**src/rtl/uart_rx_cmd_loader.sv**
```systemverilog
// ASCII write-command parser: "<a|b|c|p><ND hex digits><LF|CR>" loads a register-file entry.
// Define UART_RX_CMD_ECHO_EN to add a one-cycle-delayed echo of every accepted byte.
module uart_rx_cmd_loader #(
  parameter int DATA_W         = 32,
  parameter int TIMEOUT_CYCLES = 100_000_000
) (
  input  logic              i_clk,
  input  logic              i_rst_n,
  input  logic [7:0]        i_byte,
  input  logic              i_byte_valid,
  output logic              o_wr_en,
  output logic [7:0]        o_wr_addr,
  output logic [DATA_W-1:0] o_wr_data,
  output logic              o_err,
  output logic              o_busy
`ifdef UART_RX_CMD_ECHO_EN
  ,
  output logic [7:0]        o_echo_byte,
  output logic              o_echo_valid
`endif
);

  localparam int ND    = DATA_W / 4;
  localparam int CNT_W = $clog2(ND + 1);
  localparam int TMO_W = $clog2(TIMEOUT_CYCLES);

  localparam logic [CNT_W-1:0] LAST_DIGIT = CNT_W'(ND - 1);
  localparam logic [TMO_W-1:0] TMO_LAST   = TMO_W'(TIMEOUT_CYCLES - 1);

  localparam logic [1:0] ST_IDLE    = 2'd0;
  localparam logic [1:0] ST_DIGITS  = 2'd1;
  localparam logic [1:0] ST_WAIT_NL = 2'd2;
  localparam logic [1:0] ST_DRAIN   = 2'd3;

  logic [1:0]        state_reg, state_next;
  logic [7:0]        addr_hold_reg, addr_hold_next;
  logic [DATA_W-1:0] shift_reg, shift_next;
  logic [CNT_W-1:0]  digit_cnt_reg, digit_cnt_next;
  logic [TMO_W-1:0]  tmo_cnt_reg, tmo_cnt_next;
  logic              wr_en_reg;
  logic [7:0]        wr_addr_reg;
  logic [DATA_W-1:0] wr_data_reg;
  logic              err_reg;
  logic              err_next;
  logic              commit;

  logic              is_hex;
  logic [3:0]        nibble;
  logic              is_nl;
  logic              is_letter;

  // Digits map via their low nibble; letters a-f/A-F share low nibbles 1..6.
  always_comb begin
    is_hex = 1'b1;
    nibble = 4'd0;
    if (i_byte >= 8'h30 && i_byte <= 8'h39) begin
      nibble = i_byte[3:0];
    end else if ((i_byte >= 8'h61 && i_byte <= 8'h66) ||
                 (i_byte >= 8'h41 && i_byte <= 8'h46)) begin
      nibble = i_byte[3:0] + 4'd9;
    end else begin
      is_hex = 1'b0;
    end
  end

  assign is_nl     = (i_byte == 8'h0A) || (i_byte == 8'h0D);
  assign is_letter = (i_byte == 8'h61) || (i_byte == 8'h62) ||
                     (i_byte == 8'h63) || (i_byte == 8'h70);

  always_comb begin
    state_next     = state_reg;
    addr_hold_next = addr_hold_reg;
    shift_next     = shift_reg;
    digit_cnt_next = digit_cnt_reg;
    tmo_cnt_next   = tmo_cnt_reg;
    err_next       = 1'b0;
    commit         = 1'b0;
    if (i_byte_valid) begin
      // A byte always wins over a timeout expiring in the same cycle.
      tmo_cnt_next = '0;
      case (state_reg)
        ST_IDLE: begin
          if (is_letter) begin
            addr_hold_next = i_byte;
            shift_next     = '0;
            digit_cnt_next = '0;
            state_next     = ST_DIGITS;
          end else if (!is_nl) begin
            err_next = 1'b1;
          end
        end
        ST_DIGITS: begin
          if (is_hex) begin
            shift_next     = (shift_reg << 4) | DATA_W'(nibble);
            digit_cnt_next = digit_cnt_reg + CNT_W'(1);
            if (digit_cnt_reg == LAST_DIGIT) begin
              state_next = ST_WAIT_NL;
            end
          end else if (is_nl) begin
            err_next   = 1'b1;
            state_next = ST_IDLE;
          end else begin
            err_next   = 1'b1;
            state_next = ST_DRAIN;
          end
        end
        ST_WAIT_NL: begin
          if (is_nl) begin
            commit     = 1'b1;
            state_next = ST_IDLE;
          end else begin
            err_next   = 1'b1;
            state_next = ST_DRAIN;
          end
        end
        default: begin
          if (is_nl) begin
            state_next = ST_IDLE;
          end
        end
      endcase
    end else if (state_reg != ST_IDLE) begin
      if (tmo_cnt_reg == TMO_LAST) begin
        tmo_cnt_next = '0;
        state_next   = ST_IDLE;
        err_next     = (state_reg != ST_DRAIN);
      end else begin
        tmo_cnt_next = tmo_cnt_reg + TMO_W'(1);
      end
    end else begin
      tmo_cnt_next = '0;
    end
  end

  always_ff @(posedge i_clk or negedge i_rst_n) begin
    if (!i_rst_n) begin
      state_reg     <= ST_IDLE;
      addr_hold_reg <= '0;
      shift_reg     <= '0;
      digit_cnt_reg <= '0;
      tmo_cnt_reg   <= '0;
      wr_en_reg     <= 1'b0;
      wr_addr_reg   <= '0;
      wr_data_reg   <= '0;
      err_reg       <= 1'b0;
    end else begin
      state_reg     <= state_next;
      addr_hold_reg <= addr_hold_next;
      shift_reg     <= shift_next;
      digit_cnt_reg <= digit_cnt_next;
      tmo_cnt_reg   <= tmo_cnt_next;
      wr_en_reg     <= commit;
      err_reg       <= err_next;
      if (commit) begin
        wr_addr_reg <= addr_hold_reg;
        wr_data_reg <= shift_reg;
      end
    end
  end

  assign o_wr_en   = wr_en_reg;
  assign o_wr_addr = wr_addr_reg;
  assign o_wr_data = wr_data_reg;
  assign o_err     = err_reg;
  assign o_busy    = (state_reg != ST_IDLE);

`ifdef UART_RX_CMD_ECHO_EN
  logic [7:0] echo_byte_reg;
  logic       echo_valid_reg;
  logic [7:0] folded;

  assign folded = (i_byte >= 8'h41 && i_byte <= 8'h46) ? (i_byte | 8'h20) : i_byte;

  // Without a valid byte, err_next can only come from a timeout, which echoes '?' alone.
  always_ff @(posedge i_clk or negedge i_rst_n) begin
    if (!i_rst_n) begin
      echo_byte_reg  <= '0;
      echo_valid_reg <= 1'b0;
    end else begin
      echo_valid_reg <= i_byte_valid | err_next;
      echo_byte_reg  <= err_next ? 8'h3F : folded;
    end
  end

  assign o_echo_byte  = echo_byte_reg;
  assign o_echo_valid = echo_valid_reg;
`endif

endmodule

```
**config.mk**
```make
export PLATFORM = ihp-sg13g2
export DESIGN_NAME = uart_rx_cmd_loader
export DESIGN_NICKNAME = d
export VERILOG_FILES = /design/src/rtl/uart_rx_cmd_loader.sv
export SDC_FILE = /design/constraint.sdc
export NUM_CORES = 1
export LEC_CHECK = 0
export ABC_CLOCK_PERIOD_IN_PS = 3700
export BUFFER_PORTS_ARGS = -buffer_cell sg13g2_buf_2
export CORE_MARGIN = 35
export CORE_UTILIZATION = 25
export DETAILED_ROUTE_END_ITERATION = 6
export GPL_TIMING_DRIVEN = 0
export MAX_ROUTING_LAYER = Metal4
export PLACE_DENSITY = 0.45
export SETUP_SLACK_MARGIN = 0.02
export SYNTH_ARGS = -nofsm -noshare
export SYNTH_HDL_FRONTEND = slang
export SYNTH_SLANG_ARGS = --single-unit
```
**constraint.sdc**
```tcl
create_clock -name i_clk -period 3.7 [get_ports i_clk]
set_input_delay 0.555 -clock i_clk [delete_from_list [all_inputs] [get_ports i_clk]]
set_output_delay 0.555 -clock i_clk [all_outputs]
set_load 0.1 [all_outputs]
```
==> reports/results.ini, run 1 <==
[sta]
tns_ps=0
hold_viol=0
drv_fanout=1
fin_crit_ps=1850
max_freq_mhz=542
drv_slew=0
rsz0062_at_grt=no
finalSetupViolations=0
tightest_slew_ps=390
timing.final.crit_share_pct=49.9
maxSlewHeadroom_pct=84.5
finalClockSkew_ps=12.5

[floorplan]
die-area_sq_mm=0.0674
core_area_sq_mm=0.0350
initial_utilization_pct=25.7
n_tap_cell=0
die_h_um=260
rows=49
die_w_um=260
io_pins=54

[grt]
grt_max_degree=17
antenna_found_initial=0
grt_remaining_overflow=0
grt_first_pass_wirelength_um=27100
grt.total_usage_pct=4.83
grt_pass1_vias=3865

[clock_network]
root_buffer=buf_8
clkSinkCount=115
clk_pin_slew_worst_paths_ps=20
clk_latency_ps=370
postCtsSetupRepairBufs=0
cts_hold_buf=0
clk_path_buf_depth=3
numCtsBuffers=49
cts_tree=done
htreeDepth=5
cts_resized=0

[logic_synthesis]
synth_flop_cell=dfrbpq_1
synth_nets=444
yosysWarnings=1
ys_types=31
ys_seq_area_share_pct=62.7
synth_area_per_cell_sq_um=20.8
synth_seq_cells=115
synth_area_sq_mm=0.00899
synthCells=433

[routing]
post-route-drc-count=0
antenna_left=0
wl_per_cell_um=29.7
first_pass_iters=4
viasPerCell=6.00
first_iter_violations=135
routed_wl_um=17400
via_count=3512

[final_layout]
layout_common_cells=dfrbpq_1 (115), buf_2 (65), inv_1 (56)
area_growth_pct=25.8
finalNetCount=585
insertedDiodeCount=0
final_common_cell=dfrbpq_1
drive_above_1_share_pct=20.3

[critical_path]
worstPathRequired_ps=3940
critPathLaunchType=input pin
crit_arrival_ps=2090
critPathMaxFanout=8
crit_path_end_kind=register
timing_worst_setup_path_type=input pin to register

[outcome]
violations=fanout limit
status=complete, but fails checks

[flow_run]
drv_cap=0

[worst_hold_path]
hold_path.class=register to register

[pwr]
leakagePower_uw=1.56
power_uw=3780
vdd_drop_max_v=0.00492
power.density_mw_per_mm2=334

[placed_design]
portBuffers=51
gp_congestion=0.630
detailed_place_hpwl_um=13000

[per-layer routing]
layer | vias to the layer above | global-route usage [%] | wire, um | share of wire, %
Metal1 | 1883 | - | - | -
Metal2 | 1615 | 7.91 | 8740 | 50
Metal3 | 14 | 6.23 | 8590 | 49
Metal4 | 0 | 0 | 55 | 0.32
Metal5 | - | - | 0 | 0
[Yosys cell counts (all sizes together), types with 2 or more instances]
library cell	number	area share, %
a21oi	7	0.71
a22oi	31	3.7
nand3	15	1.5
xnor2	11	1.8
nand2	16	1.3
a21o	3	0.42
and3	4	0.57
nor3	6	0.61
xor2	16	2.6
nand3b	3	0.42
inv	43	2.6
nor4	5	0.73
nor2	36	3.0
or3	2	0.28
nand2b	6	0.61
nand4	10	1.2
dfrbpq	115	63
or2	3	0.30
mux2	45	9.1
o21ai	19	1.9
buf	22	2.1
and2	5	0.50
nor2b	5	0.50
and4	3	0.50
[power by group]
group | switching [uW] | total, uW | internal (uW)
clock | 496 | 1790 | 1290
sequential | 23.1 | 1780 | 1760
combinational | 148 | 213 | 64.3
total | 667 | 3780 | 3110
[worst paths after layout]
kind	startpoint	endpoint	slack [ps]	cells past startpoint
worst max-delay path	i_byte[1]	shift_reg[31]$_DFFE_PN0P_	1850	12
worst min-delay path	addr_hold_reg[2]$_DFFE_PN0P_	addr_hold_reg[2]$_DFFE_PN0P_	270	1
worst max register to register	tmo_cnt_reg[0]$_DFF_PN0_	tmo_cnt_reg[23]$_DFF_PN0_	2140	7
worst min register to register	addr_hold_reg[2]$_DFFE_PN0P_	addr_hold_reg[2]$_DFFE_PN0P_	270	1
max in group asynchronous	i_rst_n	o_wr_data[26]$_DFFE_PN0P_	2530	5
min in group asynchronous	i_rst_n	shift_reg[5]$_DFFE_PN0P_	520	2
[layout make-up]
cell class | count | area, sq um
plain buffers | 22 | 192
clock buffers | 49 | 1500
clock inverters | 13 | 70.8
fillers | 2256 | 23700
inverters | 43 | 234
multi-input cells | 253 | 2930
flip-flops and latches | 115 | 5630
repair buffers | 90 | 746
[through the flow]
| stage | cells | setup WS, ps | hold WS [ps] | util (%) | area [sq um] |
|---|---|---|---|---|---|
| finish | 585 | 1850 | 271 | 32.3 | 11300 |
| CTS | 585 | 1870 | 275 | 32.3 | 11300 |
| detailed placement | 523 | 1490 | 268 | 27.8 | 9740 |
| global route | 585 | 1730 | 284 | 32.3 | 11300 |
| floorplan | 433 | 2070 | 256 | - | 8990 |
| global placement | 484 | 1430 | 265 | 27.0 | 9450 |
[cell families after synthesis]
group	synth area share, %
buffers and inverters	4.74
DFF	62.7
xor gates and xnor gates	4.36
AOI/OAI and AO/OA	6.95
muxes	9.08
and+or+nand+nor	12.2
[worst max-delay path, cell delays in order]
cell     delay (ps)
buf_2            70
buf_1           150
or3_1           130
nand4_1         260
a21oi_1         120
o21ai_1          90
buf_2           100
buf_1           160
buf_2           120
buf_1           160
a22oi_1         130
inv_1            40
Note: power is estimated with default switching activity, not from simulation.
==> run 2, diff against run 1 <==
--- a/config.mk
+++ b/config.mk
@@ -5,14 +5,14 @@
 export SDC_FILE = /design/constraint.sdc
 export NUM_CORES = 1
 export LEC_CHECK = 0
-export ABC_CLOCK_PERIOD_IN_PS = 3700
+export ABC_CLOCK_PERIOD_IN_PS = 1560
 export BUFFER_PORTS_ARGS = -buffer_cell sg13g2_buf_2
 export CORE_MARGIN = 35
 export CORE_UTILIZATION = 25
 export DETAILED_ROUTE_END_ITERATION = 6
 export GPL_TIMING_DRIVEN = 0
 export MAX_ROUTING_LAYER = Metal4
-export PLACE_DENSITY = 0.45
+export PLACE_DENSITY = 0.46
 export SETUP_SLACK_MARGIN = 0.02
 export SYNTH_ARGS = -nofsm -noshare
 export SYNTH_HDL_FRONTEND = slang
==> constraint.sdc (replaced) <==
create_clock -name i_clk -period 1.56 [get_ports i_clk]
set_input_delay 0.234 -clock i_clk [delete_from_list [all_inputs] [get_ports i_clk]]
set_output_delay 0.234 -clock i_clk [all_outputs]
set_load 0.1 [all_outputs]
==> reports/results.ini, run 2 (same netlist as run 1, synthesis figures left out) <==
[routing]
antenna_left=0
first_iter_violations=91
metal2Wirelength_um=8870
viasPerCell=6.03
wl_metal3_um=8800
wl_metal4_um=52
via_count=3572
routed_wl_um=17700
wl_per_cell_um=29.9
first_pass_iters=4
post-route-drc-count=0

[placed_design]
detailed_place_hpwl_um=13200
portBuffers=51
gp_congestion=0.627

[floorplan]
die_w_um=260
initial_utilization_pct=25.7
die_h_um=260
io_pins=54
n_tap_cell=0
core_area_sq_mm=0.0350
rows=49
die-area_sq_mm=0.0674

[sta]
timing.final.crit_share_pct=92.2
finalClockSkew_ps=18.0
maxSlewHeadroom_pct=87.1
finalSetupViolations=0
drv_fanout=1
drv_slew=0
tightest_slew_ps=323
max_freq_mhz=695
timing.hold.ws_ps=95.6
tns_ps=0
fin_crit_ps=1440
hold_viol=0

[critical_path]
worstPathRequired_ps=1800
crit_top_cell=nand4_1
path_cells=and4_2, nand4_1, buf_4, nor4_2, buf_8, nand4_1, xor2_1, nor2_2
crit_path_end_kind=register
cp_num_buf_inv=2
cp_top_family=simple AND/OR/NAND/NOR gates
cpMaxStageDelayCell=dfrbpq_1
timing_worst_setup_path_type=register to register
critPathMaxFanout=8
cpPeakStageDelay_ps=220
critPathLaunchType=register
crit_arrival_ps=1680

[final_layout]
multiInputGateArea_sq_mm=0.00295
finalNetCount=592
regArea_sq_mm=0.00564
area_growth_pct=26.9
final_common_cell=dfrbpq_1
layout_common_cells=dfrbpq_1 (114), buf_2 (69), inv_1 (56)
fill_cells=2262
drive_above_1_share_pct=22.0
insertedDiodeCount=0

[clock_network]
numCtsBuffers=49
cts_tree=done
clk_path_buf_depth=3
clk_pin_slew_worst_paths_ps=20
clk_latency_ps=370
root_buffer=buf_8
cts_hold_buf=0
htreeDepth=5
clkSinkCount=115

[pwr]
combPwrFrac_pct=5.7
pwr-share-clk_pct=47.2
p_sw_uw=1600
power.density_mw_per_mm2=788
internal-power_uw=7390
leakagePower_uw=1.55
seqPwrFrac_pct=47.1
p_sw_share_pct=17.8
vdd_drop_max_v=0.0141

[outcome]
violations=fanout limit
status=complete, but fails checks

[grt]
grt_max_degree=17
grt_first_pass_wirelength_um=27500
grt_remaining_overflow=0
grt.total_usage_pct=4.87
antenna_found_initial=0
grt_pass1_vias=3927

[worst_hold_path]
hold_path.class=input pin to register

[flow_run]
drv_cap=0

[run 2: cell types whose count changed in the layout (fill, tap and decap cells not counted), sizes merged]
cell,before,now
buf,161,168
[run 2: power by group through the flow]
stage / combinational [uW] / sequential [uW] / clock (uW)
floorplan: 286 / 4290 / 0
global placement: 478 / 4270 / 0
detailed placement: 517 / 4260 / 0
CTS: 521 / 4230 / 4290
global route: 574 / 4240 / 4460
finish: 516 / 4230 / 4240
[run 2: cell type report]
cell class	instances	area share, %
multi-input cells	253	25.8
inverters	43	2.05
repair buffers	97	7.25
flip-flops and latches	115	49.4
clock buffers	49	13.2
clock inverters	13	0.620
plain buffers	22	1.69
[run 2: routing by layer]
| metal | vias up | GRT usage [%] | part of all wire, % |
|---|---|---|---|
| Metal1 | 1887 | - | - |
| Metal5 | - | - | 0 |
| Metal3 | 12 | 6.36 | 50 |
| Metal2 | 1673 | 7.89 | 50 |
| Metal4 | 0 | 0 | 0.29 |
[run 2: stage by stage]
| step | total power [uW] | cell area (sq um) | cells | utilization [%] | setup slack (ps) |
|---|---|---|---|---|---|
| floorplan | 4580 | 8990 | 433 | - | 198 |
| global placement | 4740 | 9460 | 484 | 27.0 | -360 |
| detailed placement | 4780 | 9730 | 521 | 27.8 | -320 |
| CTS | 9050 | 11300 | 584 | 32.3 | 46.2 |
| global route | 9280 | 11400 | 592 | 32.6 | -0.529 |
| finish | 8990 | 11400 | 592 | 32.6 | 122 |
[run 2: worst paths after layout]
path / cells after the start / slack (ps) / to / from
max in group asynchronous: 5 / 740 / o_wr_data[19]$_DFFE_PN0P_ / i_rst_n
setup / recovery: 8 / 120 / tmo_cnt_reg[23]$_DFF_PN0_ / tmo_cnt_reg[1]$_DFF_PN0_
min in group asynchronous: 2 / 240 / tmo_cnt_reg[26]$_DFF_PN0_ / i_rst_n
hold / removal: 2 / 100 / addr_hold_reg[1]$_DFFE_PN0P_ / i_byte[1]
hold reg to reg: 1 / 270 / addr_hold_reg[3]$_DFFE_PN0P_ / addr_hold_reg[3]$_DFFE_PN0P_
setup reg to reg: 8 / 120 / tmo_cnt_reg[23]$_DFF_PN0_ / tmo_cnt_reg[1]$_DFF_PN0_
[run 2: what timing repair did]
action,CTS,global route
pin swaps,1,2
setup endpoints to repair,11,42
gates cloned,0,0
gates resized for setup,1,6
setup buffers,1,8
==> run 3, diff against run 2 <==
--- a/config.mk
+++ b/config.mk
@@ -8,12 +8,12 @@
 export ABC_CLOCK_PERIOD_IN_PS = 1560
 export BUFFER_PORTS_ARGS = -buffer_cell sg13g2_buf_2
 export CORE_MARGIN = 35
-export CORE_UTILIZATION = 25
+export CORE_UTILIZATION = 40
 export DETAILED_ROUTE_END_ITERATION = 6
 export GPL_TIMING_DRIVEN = 0
 export MAX_ROUTING_LAYER = Metal4
-export PLACE_DENSITY = 0.46
 export SETUP_SLACK_MARGIN = 0.02
+export SKIP_LAST_GASP = 1
 export SYNTH_ARGS = -nofsm -noshare
 export SYNTH_HDL_FRONTEND = slang
 export SYNTH_SLANG_ARGS = --single-unit
==> reports/results.ini, run 3 (same netlist as run 1, synthesis figures left out) <==
[outcome]
status=complete, but fails checks
violations=fanout limit

[floorplan]
n_tap_cell=0
core_area_sq_mm=0.0215
rows=38
initial_utilization_pct=41.8
die-area_sq_mm=0.0484
die_w_um=220
die_h_um=220
io_pins=54

[worst_hold_path]
hold_path.class=input pin to register

[clock_network]
htreeDepth=5
clkSinkCount=115
clk_path_buf_depth=3
clk_pin_slew_worst_paths_ps=20
cts_tree=done
numCtsBuffers=49
clk_latency_ps=370
root_buffer=buf_8

[critical_path]
path_cells=buf_1, buf_1, nor4_1, o21ai_1, buf_2, buf_2, buf_2, buf_1, a22oi_1, inv_1
crit_arrival_ps=1680
cpPeakStageDelay_ps=200
timing_worst_setup_path_type=register to register
startpoint=state_reg[0]$_DFFE_PN0P_
worstPathRequired_ps=1810
rr_endpoint=shift_reg[10]$_DFFE_PN0P_
r2r_cells=10
cpMaxStageDelayCell=nor4_1
r2r_start=state_reg[0]$_DFFE_PN0P_
r2r_setup_slack_ps=130
setup.worst_path.end=shift_reg[10]$_DFFE_PN0P_
critPathMaxFanout=8
critPathLaunchType=register
crit_path_end_kind=register

[routing]
antenna_left=0
post-route-drc-count=0
routed_wl_um=16200
first_pass_iters=4
via_count=3556
first_iter_violations=154
wl_per_cell_um=27.6
viasPerCell=6.04

[final_layout]
area_growth_pct=26.7
fill_cells=1148
finalNetCount=589
layout_common_cells=dfrbpq_1 (114), buf_2 (71), inv_1 (56)
drive_above_1_share_pct=22.2
final_area_sq_mm=0.0114
final_util_pct=53.0
insertedDiodeCount=0
final_common_cell=dfrbpq_1

[grt]
grt_pass1_vias=3817
grt_max_degree=17
antenna_found_initial=0
grt_remaining_overflow=0
grt.total_usage_pct=6.29
grt_first_pass_wirelength_um=25500

[pwr]
vdd_drop_max_v=0.00855
pwr-share-clk_pct=47.3
internal-power_uw=7390
combPwrFrac_pct=5.6
p_sw_uw=1590
p_sw_share_pct=17.7
leakagePower_uw=0.719
power.density_mw_per_mm2=788
seqPwrFrac_pct=47.1
power_uw=8980

[flow_run]
drv_cap=0

[sta]
tns_ps=0
timing.final.crit_share_pct=91.8
tightest_slew_ps=320
fin_crit_ps=1430
rsz0062_at_grt=no
drv_slew=0
maxSlewHeadroom_pct=87.2
hold_viol=0
finalClockSkew_ps=13.6
max_freq_mhz=698
timing.hold.ws_ps=88.0
drv_fanout=1
finalSetupViolations=0

[placed_design]
gp_congestion=0.626
portBuffers=51
placed_cell_area_sq_mm=0.00973
detailed_place_hpwl_um=11900

## run 3: changes by cell type in the layout (fill, tap and decap cells not counted), sizes merged
cell / change
buf: -3
## run 3: worst max-delay path, delay by kind of cell, from the launching register on
| family | cells | cell delay (ps) |
|---|---|---|
| flops | 1 | 170 |
| buf+inv | 7 | 740 |
| compound gates | 2 | 230 |
| simple gates | 1 | 200 |
## run 3: worst min path at each step
stage | startpoint | end | slack, ps | depth (start not counted)
finish | i_byte[1] | addr_hold_reg[1]$_DFFE_PN0P_ | 90 | 2
global route | i_byte[1] | addr_hold_reg[1]$_DFFE_PN0P_ | 90 | 2
CTS | i_byte[1] | addr_hold_reg[1]$_DFFE_PN0P_ | 70 | 2
detailed placement | addr_hold_reg[3]$_DFFE_PN0P_ | addr_hold_reg[3]$_DFFE_PN0P_ | 270 | 1
global placement | addr_hold_reg[3]$_DFFE_PN0P_ | addr_hold_reg[3]$_DFFE_PN0P_ | 260 | 1
floorplan | addr_hold_reg[2]$_DFFE_PN0P_ | addr_hold_reg[2]$_DFFE_PN0P_ | 260 | 1
## run 3: power by group through the flow
stage          registers, uW  logic [uW]  clock network (uW)
6_report                4230         500                4250
5_1_grt                 4240         553                4440
4_1_cts                 4230         503                4280
3_5_place_dp            4260         499                   0
3_3_place_gp            4260         461                   0
2_1_floorplan           4290         286                   0
## run 3: metal layers
| metal | vias to the layer above | wire [um] | GRT usage, % |
|---|---|---|---|
| Metal5 | - | 0 | - |
| Metal4 | 0 | 178 | 0 |
| Metal3 | 38 | 7770 | 7.90 |
| Metal2 | 1635 | 8290 | 10.6 |
| Metal1 | 1883 | - | - |
## run 3: metrics by stage
stage,cells,worst slack [ps]
2_1_floorplan,433,198
3_3_place_gp,484,-307
3_5_place_dp,521,-294
4_1_cts,584,23.7
5_1_grt,589,28.9
6_report,589,128
## run 3: final cells by class
cell class,count,area (sq um),area share (%)
clock buffers,49,1500,13.2
flip-flops and latches,115,5640,49.5
inverters,43,234,2.05
clock inverters,13,70.8,0.621
plain buffers,22,192,1.69
multi-input cells,253,2940,25.9
repair buffers,94,809,7.10
## run 3: timing repair
action,4_1_cts,5_1_grt
gates resized for setup,0,8
hold buffers,0,0
setup endpoints to repair,6,39
pin swaps,1,2
setup buffers,1,5
